--- src/rtl/meas_pkg.sv ---
// Shared types and constants for the frequency/duty measurement scheduler.
package meas_pkg;
    typedef enum logic [2:0] {IDLE, LOAD, DIV_FREQ, DIV_DUTY, PUBLISH} state_e;

    localparam int DUTY_SCALE = 100;
    localparam int DUTY_MAX   = 100;
endpackage

--- src/rtl/seq_div.sv ---
// Restoring unsigned divider: one quotient bit per cycle, done pulses N cycles after start.
// A start with a zero divisor is ignored, so the divider never runs a divide-by-zero.
module seq_div #(
    parameter int N = 34
) (
    input  logic         clk_i,
    input  logic         rst_ni,
    input  logic         start_i,
    input  logic [N-1:0] dividend_i,
    input  logic [N-1:0] divisor_i,
    output logic         done_o,
    output logic [N-1:0] quotient_o
);
    localparam int CW = $clog2(N + 1);

    logic [N-1:0]  rem_q, quo_q, dvs_q;
    logic [CW-1:0] cnt_q;
    logic          done_q;
    logic [N:0]    rem_sh;
    logic [N+1:0]  diff;
    logic          neg;

    // Remainder stays below the divisor, so the shifted trial fits in N+1 bits.
    assign rem_sh = {rem_q, quo_q[N-1]};
    assign diff   = {1'b0, rem_sh} - {2'b00, dvs_q};
    assign neg    = diff[N+1];

    always_ff @(posedge clk_i or negedge rst_ni) begin
        if (!rst_ni) begin
            rem_q  <= '0;
            quo_q  <= '0;
            dvs_q  <= '0;
            cnt_q  <= '0;
            done_q <= 1'b0;
        end else begin
            done_q <= 1'b0;
            if (start_i && divisor_i != '0) begin
                rem_q <= '0;
                quo_q <= dividend_i;
                dvs_q <= divisor_i;
                cnt_q <= CW'(N);
            end else if (cnt_q != '0) begin
                rem_q  <= neg ? rem_sh[N-1:0] : diff[N-1:0];
                quo_q  <= {quo_q[N-2:0], ~neg};
                cnt_q  <= cnt_q - 1'b1;
                done_q <= (cnt_q == CW'(1));
            end
        end
    end

    assign done_o     = done_q;
    assign quotient_o = quo_q;
endmodule

--- src/rtl/measure_scheduler.sv ---
// Turns period/pulse edge counts into published frequency (Hz) and duty (%) via one shared divider.
// Define MEAS_SCHED_AVG_EN to average four accepted samples before each computation.
module measure_scheduler
    import meas_pkg::*;
#(
    parameter int CLK_HZ      = 50000000,
    parameter int W           = 27,
    parameter int TIMEOUT_CYC = 50000000
) (
    input  logic         MAX10_CLK1_50,
    input  logic         KEY0,
    input  logic         period_valid,
    input  logic [W-1:0] period_cnt,
    input  logic [W-1:0] pulse_cnt,
    output logic [W-1:0] freq_hz,
    output logic [6:0]   duty_pct,
    output logic         result_valid,
    output logic         no_signal,
    output logic         err_zero,
    output logic         busy
);
    localparam int N  = W + 7;
    localparam int TW = $clog2(TIMEOUT_CYC + 1);
    localparam logic [TW-1:0] TO_MAX = TW'(TIMEOUT_CYC);

    state_e        state_q, state_d;
    logic [W-1:0]  per_q, pls_q, pend_per_q, pend_pls_q, fq_q, freq_q;
    logic [6:0]    duty_q;
    logic          pend_q, rv_q, nosig_q, errz_q;
    logic [TW-1:0] to_cnt_q;

    logic          take, load_go, publish, timeout_evt;
    logic [W-1:0]  take_per, take_pls, ld_per, ld_pls;
    logic          div_start, div_done;
    logic [N-1:0]  div_dvd, div_quo;

    // Newest sample wins: a live period_valid beats a stale pending entry.
    assign take        = (state_q == IDLE) && (period_valid || pend_q);
    assign take_per    = period_valid ? period_cnt : pend_per_q;
    assign take_pls    = period_valid ? pulse_cnt  : pend_pls_q;
    assign timeout_evt = (state_q == IDLE) && (to_cnt_q == TO_MAX) && !nosig_q
                         && !period_valid && !pend_q;
    assign publish     = (state_q == DIV_DUTY && div_done) || (state_q == LOAD && per_q == '0);

`ifdef MEAS_SCHED_AVG_EN
    localparam int AW = W + 2;
    logic [AW-1:0] acc_per_q, acc_pls_q, sum_per, sum_pls;
    logic [1:0]    avg_cnt_q;

    assign sum_per = acc_per_q + AW'(take_per);
    assign sum_pls = acc_pls_q + AW'(take_pls);
    assign load_go = take && (avg_cnt_q == 2'd3);
    assign ld_per  = sum_per[AW-1:2];
    assign ld_pls  = sum_pls[AW-1:2];

    always_ff @(posedge MAX10_CLK1_50 or negedge KEY0) begin
        if (!KEY0) begin
            acc_per_q <= '0;
            acc_pls_q <= '0;
            avg_cnt_q <= '0;
        end else if (timeout_evt || load_go) begin
            acc_per_q <= '0;
            acc_pls_q <= '0;
            avg_cnt_q <= '0;
        end else if (take) begin
            acc_per_q <= sum_per;
            acc_pls_q <= sum_pls;
            avg_cnt_q <= avg_cnt_q + 2'd1;
        end
    end
`else
    assign load_go = take;
    assign ld_per  = take_per;
    assign ld_pls  = take_pls;
`endif

    always_comb begin
        state_d   = state_q;
        div_start = 1'b0;
        div_dvd   = N'(CLK_HZ);
        case (state_q)
            IDLE:     if (load_go) state_d = LOAD;
            LOAD: begin
                if (per_q == '0) begin
                    state_d = PUBLISH;
                end else begin
                    state_d   = DIV_FREQ;
                    div_start = 1'b1;
                end
            end
            DIV_FREQ: begin
                if (div_done) begin
                    state_d   = DIV_DUTY;
                    div_start = 1'b1;
                    div_dvd   = N'(pls_q) * N'(DUTY_SCALE);
                end
            end
            DIV_DUTY: if (div_done) state_d = PUBLISH;
            PUBLISH:  state_d = IDLE;
            default:  state_d = IDLE;
        endcase
    end

    always_ff @(posedge MAX10_CLK1_50 or negedge KEY0) begin
        if (!KEY0) begin
            state_q    <= IDLE;
            per_q      <= '0;
            pls_q      <= '0;
            pend_q     <= 1'b0;
            pend_per_q <= '0;
            pend_pls_q <= '0;
            to_cnt_q   <= '0;
            fq_q       <= '0;
            freq_q     <= '0;
            duty_q     <= '0;
            rv_q       <= 1'b0;
            nosig_q    <= 1'b0;
            errz_q     <= 1'b0;
        end else begin
            state_q  <= state_d;
            to_cnt_q <= period_valid ? '0 : (to_cnt_q == TO_MAX ? to_cnt_q : to_cnt_q + 1'b1);
            if (period_valid && state_q != IDLE) begin
                pend_q     <= 1'b1;
                pend_per_q <= period_cnt;
                pend_pls_q <= pulse_cnt;
            end else if (take) begin
                pend_q <= 1'b0;
            end
            if (load_go) begin
                per_q <= ld_per;
                pls_q <= ld_pls;
            end
            // A quotient wider than W bits cannot be represented; saturate instead of wrapping.
            if (state_q == DIV_FREQ && div_done)
                fq_q <= (|div_quo[N-1:W]) ? '1 : div_quo[W-1:0];
            rv_q <= publish || timeout_evt;
            if (publish) begin
                freq_q  <= (per_q == '0) ? '0 : fq_q;
                duty_q  <= (per_q == '0) ? '0 :
                           (pls_q > per_q) ? 7'(DUTY_MAX) : div_quo[6:0];
                errz_q  <= (per_q == '0);
                nosig_q <= 1'b0;
            end else if (timeout_evt) begin
                freq_q  <= '0;
                duty_q  <= '0;
                nosig_q <= 1'b1;
            end
        end
    end

    seq_div #(.N(N)) u_div (
        .clk_i      (MAX10_CLK1_50),
        .rst_ni     (KEY0),
        .start_i    (div_start),
        .dividend_i (div_dvd),
        .divisor_i  (N'(per_q)),
        .done_o     (div_done),
        .quotient_o (div_quo)
    );

    assign freq_hz      = freq_q;
    assign duty_pct     = duty_q;
    assign result_valid = rv_q;
    assign no_signal    = nosig_q;
    assign err_zero     = errz_q;
    assign busy         = (state_q != IDLE);
endmodule

--- config.mk ---
export PLATFORM = ihp-sg13g2
export DESIGN_NAME = measure_scheduler
export DESIGN_NICKNAME = d
export VERILOG_FILES = /design/src/rtl/meas_pkg.sv /design/src/rtl/seq_div.sv /design/src/rtl/measure_scheduler.sv
export SDC_FILE = /design/constraint.sdc
export NUM_CORES = 1
export LEC_CHECK = 0
export BUFFER_PORTS_ARGS = -buffer_cell sg13g2_buf_2
export CAP_MARGIN = 20
export CORE_ASPECT_RATIO = 1.25
export CORE_UTILIZATION = 25
export CTS_BUF_LIST = sg13g2_buf_2 sg13g2_buf_4 sg13g2_buf_8
export DETAILED_ROUTE_END_ITERATION = 10
export GPL_TIMING_DRIVEN = 1
export PLACE_DENSITY = 0.49
export SLEW_MARGIN = 40
export SYNTH_ARGS = -nofsm -noshare
export SYNTH_HDL_FRONTEND = slang
export SYNTH_SLANG_ARGS = --single-unit
--- constraint.sdc ---
create_clock -name MAX10_CLK1_50 -period 3 [get_ports MAX10_CLK1_50]
set_clock_uncertainty 0.15 [all_clocks]
set_input_delay 0.15 -clock MAX10_CLK1_50 [delete_from_list [all_inputs] [get_ports MAX10_CLK1_50]]
set_output_delay 0.15 -clock MAX10_CLK1_50 [all_outputs]
set_load 0.03 [all_outputs]
==> results of run 1 <==
==> flip-flops by register name, indices dropped and copies added (netlist names), 3 cells and up <==
register          cells
pls_q                27
freq_hz              27
duty_pct              7
u_div.cnt_q           6
per_q                27
pend_per_q           27
u_div.dvs_q          27
fq_q                 27
u_div.quotient_o     34
state_q               3
to_cnt_q             26
pend_pls_q           27
u_div.rem_q          34
==> logic make-up (layout without fill, tap and decap cells) <==
kind of cell	count (synthesis)	count (layout)	synth area share [%]
and+or+nand+nor	720	720	18.01
muxes	118	118	6.401
AOI/OAI and AO/OA	480	480	14.54
buffers and inverters	357	548	8.056
DFF	304	304	44.53
xor gates and xnor gates	195	195	8.463
==> metrics by stage <==
| stage | power, mW | instances |
|---|---|---|
| global route | 22.22 | 2365 |
| CTS | 20.73 | 2361 |
| floorplan | 16.23 | 2174 |
| detailed placement | 18.34 | 2254 |
| finish | 20.65 | 2365 |
| global placement | 18.18 | 2254 |
==> power by group through the flow <==
stage / combinational (mW) / sequential (mW) / clock [mW]
2_1_floorplan: 8.00 / 8.23 / 0
3_3_place_gp: 9.44 / 8.74 / 0
3_5_place_dp: 9.58 / 8.77 / 0
4_1_cts: 9.66 / 8.72 / 2.35
5_1_grt: 10.8 / 8.87 / 2.52
6_report: 9.65 / 8.69 / 2.31
==> path summary, 6_finish.rpt <==
check	from	to	slack (ps)	cells past startpoint
worst min register to register	err_zero	err_zero	140	2
worst max-delay path	u_div.quotient_o[33]	u_div.rem_q[2]	270	14
worst max register to register	u_div.quotient_o[33]	u_div.rem_q[2]	270	14
max in group asynchronous	KEY0	pend_pls_q[12]	1760	6
worst min-delay path	KEY0	u_div.dvs_q[15]	120	2
min in group MAX10_CLK1_50	err_zero	err_zero	140	2
==> placed cells by master, fill, tap and decap left out, drive strengths merged <==
cell,netlist,routed
a21o,32,32
dfrbpq,304,304
o21ai,178,178
a221oi,43,43
nor4,19,19
a22oi,83,83
nand3b,8,8
nand2b,53,53
xnor2,133,133
mux2,118,118
and4,5,5
nor2,256,256
xor2,62,62
nand2,168,168
nor3,39,39
dlygate4sd3,0,55
and2,19,19
inv,107,109
or3,10,10
nor2b,65,65
or4,6,6
nand4,8,8
nand3,44,44
or2,9,9
a21oi,144,144
buf,248,384
and3,11,11
==> layer usage <==
metal / vias up / routed length (microns) / part of all wire, %
Metal5: - / 7 / 0.0098
Metal4: 5 / 1997 / 2.8
Metal3: 267 / 31060 / 44
Metal2: 7034 / 38110 / 54
Metal1: 7891 / - / -
==> critical path, stage by stage (launching register included) <==
cell      delay (ps)
dfrbpq_1         180
nand2b_2         130
a21oi_2          100
o21ai_1          110
a221oi_1         230
nor3_2           100
nor4_2           230
o21ai_1          180
a221oi_1         250
o21ai_1          160
a21o_1           190
or4_1            220
and3_1           110
xnor2_1           90
a221oi_1         140
==> timing repair <==
| action | 4_1_cts | 5_1_grt |
|---|---|---|
| setup endpoints to repair | 0 | 23 |
| setup buffers | 0 | 4 |
| hold buffers | 55 | 0 |
| hold endpoints to repair | 107 | 0 |
| gates resized for setup | 0 | 2 |
==> final cells by class <==
type	count	share of cell area, %
multi-input combinational	1513	43.99
sequential	304	41.29
timing repair buffer	389	9.780
clock buffer	50	3.270
inverter	107	1.620
clock inverter	2	0.04528
==> impl_metrics.ini, run 1 <==
[timing]
post-route-period-util_pct = 91.07
finalHoldViolations = 0
tightest_slew_ps = 533.5
finalSetupViolations = 0
timing.hold.ws_ps = 118.9
rsz0062_at_grt = false
fin_ws_ps = 267.9
relSlewSlack_pct = 78.72
fanout_violations = 0
fmax_mhz = 366.0
finalSetupTns_ps = 0
slew_viol_final = 0
period_minus_slack_ps = 2732

[placed_design]
placed_area_sq_um = 33930
routabilityCongestion = 0.4712
preCtsSetupSlack_ps = 100.9
place_hpwl_microns = 56840
port-buffer-count = 94

[job]
drv_cap = 0

[floorplanning]
n_tap_cell = 0
dieArea_sq_um = 160800
num_rows = 107
io_pins = 95
die_w_microns = 362.2
fp.coreArea_sq_um = 132200
die_h_microns = 444.0
start_util_pct = 25.30

[yosys]
yosysUniqueCellTypes = 38
post_synth_inst_count = 2174
synth_top_area_share_pct = 44.53
synthFlopType = dfrbpq_1
syn_nets = 2231
syn_avg_cell_area_sq_um = 15.39
yosysSeqAreaShare_pct = 44.53
synth_top_cells_by_count = dfrbpq_1 (304), nor2_1 (254), buf_1 (186), o21ai_1 (178), nand2_1 (168)
ys_warn_count = 1
synth_area_sq_um = 33450
synth_top_area_cell = dfrbpq_1
synth_area_leaders = dfrbpq_1 (45%), mux2_1 (6.4%), xnor2_1 (5.8%)
yosysMostFrequentCell = dfrbpq_1
ys_ff_latch = 304

[routing]
drt_pass1_iterations = 5
routed_wl_microns = 71180
final_antenna_net_count = 0
drt_iter0_drc = 776
viasPerCell = 6.426
drcViolationCount = 0
wire_per_inst_microns = 30.10
vias = 15200

[global_routing]
gr-usage-metal2_pct = 14.44
busiest_layer = Metal2
grt_max_degree = 9
grt.overflow.total = 0
antenna_found_initial = 0
grt_use_metal4_pct = 0.1891
grt_pass1_vias = 15700
grt_pass1_wl_microns = 110000
track_usage_pct = 5.772
use_metal3_pct = 8.995

[clock_network]
cts_buffer_depth = 3
cts-htree-levels = 3
clock_sinks = 304
cts_buffers = 48
clk_pin_slew_ps = 30
cts_tree = done
cts-root-buf = buf_8
insertion_delay_ps = 320

[cells_and_area]
syn2layout_area_growth_pct = 7.827
multi_input_area_sq_um = 15870
post-route-util_pct = 27.28
design_area_sq_um = 36070
regArea_sq_um = 14890
n_antenna_cell = 0
nets = 2420
n_fill_cell = 9018
drive_above_1_share_pct = 7.188

[setup_path]
worst_setup_path_start_kind = flip-flop
arrival_ps = 2740
cp-end-kind = flip-flop
worstPathMaxFanout = 4
path_class = flip-flop to flip-flop
worst-endpoint-required_ps = 3010

[pwr]
combPwrFrac_pct = 46.7
power_frac_seq_pct = 42.1
leakage_nw = 6163
p_int_mw = 13.17
power_density_nw_per_um2 = 572.6
switching_power_mw = 7.479
clockPowerShare_pct = 11.2
ir_drop_mv = 24.66
swShare_pct = 36.21

[hold_path]
hold_path_class = input pin to async pin

[status]
status = complete, no violations
Note: power is estimated with default switching activity, not from simulation.
==> run 2: changes to the inputs <==
BUFFER_PORTS_ARGS = unset   (was -buffer_cell sg13g2_buf_2)
DONT_BUFFER_PORTS = 1   (was unset)
==> run 2 against run 1 <==
Compared with the run above: the run now ends with hold timing unresolved; combinational power down 3.3%; sequential power up 2.6%; sequential share of layout area up 0.54 points; non-clock buffer count down 70; sequential cell count unchanged; global-route usage about the same; largest cell class unchanged.
==> impl_metrics.ini, run 2 (synthesis gave the netlist of run 1 again) <==
[routing]
drt_iter0_drc = 971
metal2_length_microns = 39820
routed-wl-metal3_microns = 32290
final_antenna_net_count = 0
drt_pass1_iterations = 5
wire_per_inst_microns = 32.52
drcViolationCount = 0
viasPerCell = 6.618
metal4WireLength_microns = 2592
routed_wl_microns = 74710
vias = 15200

[cells_and_area]
n_antenna_cell = 0
syn2layout_area_growth_pct = 6.444
drive_above_1_share_pct = 3.483
nets = 2350
final_common_cell = dfrbpq_1
final_cell_mix = dfrbpq_1 (304), nor2_1 (254), buf_1 (223)

[status]
violations = hold timing
status = finished, violations left

[pwr]
switching_power_mw = 7.501
clockPowerShare_pct = 11.2
combPwrFrac_pct = 45.4
swShare_pct = 36.51
ir_drop_mv = 20.82
power_density_nw_per_um2 = 577.0
p_int_mw = 13.04
total_power_mw = 20.55
leakage_nw = 6193
power_frac_seq_pct = 43.4

[floorplanning]
io_pins = 95
die_h_microns = 444.0
fp.coreArea_sq_um = 132200
n_tap_cell = 0
dieArea_sq_um = 160800
start_util_pct = 25.30
num_rows = 107
die_w_microns = 362.2

[setup_path]
rr_worst_depth = 16
r2r_end = u_div.quotient_o[32]
max_stage_delay_ps = 250
r2r_start = pls_q[4]
worstPathMaxFanout = 8
crit_chain = buf_1, buf_2, a21oi_1, o21ai_1, a22oi_1, xor2_1, and4_1, a221oi_1, a221oi_1, o21ai_1, a22oi_1, nand3b_1, a221oi_1, nor4_2, a221oi_1, o21ai_1
path_class = flip-flop to flip-flop
worst_setup_path_start_kind = flip-flop
critPathCapture = u_div.quotient_o[32]
arrival_ps = 2770
crit_path_top_delay_cell = dfrbpq_1
crit_top_cell = a221oi_1
reg2reg_setup_slack_ps = 270
cp-end-kind = flip-flop
cp-startpoint = pls_q[4]
worst-endpoint-required_ps = 3040

[global_routing]
antenna_found_initial = 0
grt_max_degree = 295
track_usage_pct = 5.730
grt_pass1_vias = 15040
grt_pass1_wl_microns = 108100
grt.overflow.total = 0

[timing]
tightest_slew_ps = 550.3
finalSetupViolations = 0
finalHoldViolations = 3
period_minus_slack_ps = 2726
fanout_violations = 0
relSlewSlack_pct = 78.05
post-route-period-util_pct = 90.87
timing.hold.ws_ps = -10.19
fmax_mhz = 366.8
fin_ws_ps = 273.9
slew_viol_final = 0

[clock_network]
cts-htree-levels = 3
cts_buffer_depth = 3
clock_sinks = 304
clk_pin_slew_ps = 30
cts_tree = done
insertion_delay_ps = 320
cts_buffers = 48
cts-root-buf = buf_8

[placed_design]
port-buffer-count = 0
preCtsSetupSlack_ps = 101.0
place_hpwl_microns = 53240
routabilityCongestion = 0.4691

[hold_path]
hold_path_class = input pin to flip-flop

[job]
drv_cap = 0
run 2: cell count changes in the layout (fill, tap and decap cells not counted):
cell / previous run / this run
inv_2: 1 / 4
buf_2: 105 / 16
buf_4: 2 / 0
inv_1: 107 / 108
inv_4: 1 / 0
buf_1: 227 / 223
dlygate4sd3_1: 55 / 79
a21oi_1: 141 / 142
a21oi_2: 3 / 2
run 2: what timing repair did:
action / CTS / global route
gates resized for setup: 0 / 2
setup buffers: 0 / 2
hold buffers: 79 / 0
setup endpoints to repair: 0 / 19
endpoints found under the hold margin: 145 / 0
run 2: how the worst min path moves through the flow:
stage                 start              to  depth (start not counted)
6_report       period_valid        per_q[9]                          3
5_1_grt        period_valid       pls_q[26]                          2
4_1_cts        period_valid       pls_q[26]                          2
3_5_place_dp           KEY0  pend_per_q[19]                          0
3_3_place_gp   pulse_cnt[1]   pend_pls_q[1]                          1
2_1_floorplan          KEY0     duty_pct[0]                          0
run 2: cell type report:
cell class | instances | area, sq um
repair buffers | 319 | 3077
fillers | 9008 | 96610
flip-flops and latches | 304 | 14890
inverters | 107 | 584.2
clock buffers | 49 | 1156
clock inverters | 5 | 32.66
multi-input cells | 1513 | 15860
run 2: metrics by stage:
step / util [%] / area [sq um] / std cells / hold WS, ps / setup TNS (ps)
3_5_place_dp: 24.67 / 32620 / 2095 / 107.9 / 0
4_1_cts: 26.55 / 35100 / 2228 / 7.526 / 0
3_3_place_gp: 24.66 / 32600 / 2094 / 134.1 / 0
5_1_grt: 26.93 / 35600 / 2297 / 12.63 / -26.00
6_report: 26.93 / 35600 / 2297 / -10.19 / 0
2_1_floorplan: - / 33450 / 2174 / 97.01 / 0
run 2: power groups by stage:
stage / registers (mW) / logic (mW) / clock network [mW]
5_1_grt: 9.11 / 10.4 / 2.50
3_5_place_dp: 9.03 / 9.17 / 0
4_1_cts: 8.98 / 9.32 / 2.35
2_1_floorplan: 8.23 / 8.00 / 0
6_report: 8.92 / 9.33 / 2.30
3_3_place_gp: 9.00 / 8.99 / 0
run 2: per-layer routing:
metal | part of all wire, % | track usage, %
Metal2 | 53 | 14.63
Metal5 | 0.012 | 0
Metal4 | 3.5 | 0.01576
Metal3 | 43 | 8.831
run 2: worst max-delay path, delay by kind of cell (launching register included):
kind	cells	cell delay (ps)
AOI/OAI and AO/OA	10	1330
and+or+nand+nor	3	420
buffers and inverters	2	310
DFF	1	250
xor gates and xnor gates	1	160
==> run 3: changes to the inputs <==
CTS_BUF_LIST = unset   (was sg13g2_buf_2 sg13g2_buf_4 sg13g2_buf_8)
HOLD_SLACK_MARGIN = 0.08   (was unset)
==> run 3 against run 2 <==
Compared with the run above: critical path type unchanged; highest routed layer unchanged; non-clock buffer count grew 13; the run now ends clean; die area did not move; register-to-register slack about the same; critical endpoint unchanged; via count barely moved.
==> impl_metrics.ini, run 3 (synthesis gave the netlist of run 1 again) <==
[global_routing]
grt.overflow.total = 0
grt_pass1_vias = 15090
track_usage_pct = 5.732
grt_max_degree = 295
grt_pass1_wl_microns = 108300
antenna_found_initial = 0

[timing]
tightest_slew_ps = 566.0
finalSetupTns_ps = 0
fmax_mhz = 366.7
period_minus_slack_ps = 2727
rsz0062_at_grt = false
slew_viol_final = 0
post-route-period-util_pct = 90.91
finalSetupViolations = 0
fanout_violations = 0
finalHoldViolations = 0
relSlewSlack_pct = 77.43

[setup_path]
max_stage_delay_ps = 250
arrival_ps = 2730
crit_top_cell = a221oi_1
worstPathMaxFanout = 8
cp-end-kind = flip-flop
cp-startpoint = pls_q[4]
crit_path_top_delay_cell = dfrbpq_1
path_class = flip-flop to flip-flop
worst_setup_path_start_kind = flip-flop
worst-endpoint-required_ps = 3010
crit_chain = buf_1, buf_2, a21oi_1, o21ai_1, a22oi_1, xor2_1, and4_1, a221oi_1, a221oi_1, o21ai_1, a22oi_1, nand3b_1, a221oi_1, nor4_2, a221oi_1, o21ai_1
r2r_start = pls_q[4]

[cells_and_area]
multi_input_area_sq_um = 15860
instances_no_fill = 2308
nets = 2363
n_antenna_cell = 0
drive_above_1_share_pct = 3.423
n_fill_cell = 8891
syn2layout_area_growth_pct = 10.36
regArea_sq_um = 14890
post-route-util_pct = 27.92
final_cell_mix = dfrbpq_1 (304), nor2_1 (254), buf_1 (222)
final_common_cell = dfrbpq_1

[floorplanning]
num_rows = 107
fp.coreArea_sq_um = 132200
dieArea_sq_um = 160800
die_h_microns = 444.0
io_pins = 95
die_w_microns = 362.2
n_tap_cell = 0
start_util_pct = 25.30

[hold_path]
hold_path_class = input pin to flip-flop
hp-start = period_valid

[placed_design]
port-buffer-count = 0
dp.cells = 2095
routabilityCongestion = 0.4691
place_hpwl_microns = 53240

[pwr]
swShare_pct = 34.94
clockPowerShare_pct = 16.9
power_density_nw_per_um2 = 596.2
leakage_nw = 6156
total_power_mw = 22.01
switching_power_mw = 7.690
combPwrFrac_pct = 42.6
ir_drop_mv = 20.24
power_frac_seq_pct = 40.5
p_int_mw = 14.31

[clock_network]
insertion_delay_ps = 280
cts_buffer_depth = 3
cts-htree-levels = 3
cts_tree = done
clock_sinks = 304
clk_pin_slew_ps = 30
cts-root-buf = buf_16
cts_buffers = 48

[routing]
wire_per_inst_microns = 32.22
routed_wl_microns = 74360
drt_iter0_drc = 911
final_antenna_net_count = 0
drcViolationCount = 0
drt_pass1_iterations = 5
metal2_length_microns = 40110
metal4WireLength_microns = 2007
vias = 15210
routed-wl-metal3_microns = 32240
viasPerCell = 6.591

[job]
drv_cap = 0

[status]
status = complete, no violations
[run 3: final timing paths]
| kind | end | slack (ps) | cells past startpoint |
|---|---|---|---|
| min reg2reg | freq_hz[2] | 150 | 2 |
| max in group asynchronous | per_q[3] | 1270 | 7 |
| max | u_div.quotient_o[32] | 270 | 16 |
| min in group asynchronous | per_q[20] | 270 | 1 |
| max reg2reg | u_div.quotient_o[32] | 270 | 16 |
| min | per_q[9] | 50 | 2 |
[run 3: area by class of cell]
cell class	instances	share of cell area [%]
multi-input combinational	1513	42.97
sequential	304	40.34
timing repair buffer	332	8.931
clock buffer	50	6.144
inverter	107	1.583
clock inverter	2	0.02949
[run 3: power by group through the flow]
stage                     registers (mW)  clock network, mW  logic [mW]
final                               8.92               3.71        9.37
after global placement              9.00                  0        8.99
after floorplan                     8.23                  0        8.00
after global routing                9.12               3.91        10.5
after detailed placement            9.03                  0        9.17
after CTS                           8.99               3.77        9.35
[run 3: routing by layer]
metal	vias up	share of wire [%]	global-route usage [%]
Metal2	7097	54	14.58
Metal1	7785	-	-
Metal3	327	43	8.852
Metal4	2	2.7	0.04201
Metal5	-	0.0013	0
[run 3: metrics by stage]
stage               worst slack (ps)  hold WS, ps  instance area (sq um)
finish                         272.8        50.10                  36910
global route                   10.27        99.81                  36910
CTS                            22.33        86.74                  36400
detailed placement             101.0        107.9                  32620
global placement               196.4        134.1                  32600
floorplan                      549.6        97.01                  33450
[run 3: worst max-delay path, delay by kind of cell (launching register included)]
family                    cells  cell delay [ps]
DFF                           1              250
xor gates and xnor gates      1              160
and+or+nand+nor               3              420
buffers and inverters         2              310
AOI/OAI and AO/OA            10             1310
[run 3: timing repair]
item                                    in CTS  in global routing
resized for setup                            0                  2
hold endpoints to repair                   145                  0
setup buffers                                0                  3
hold buffers                                92                  0
endpoints found under the setup margin       0                 19
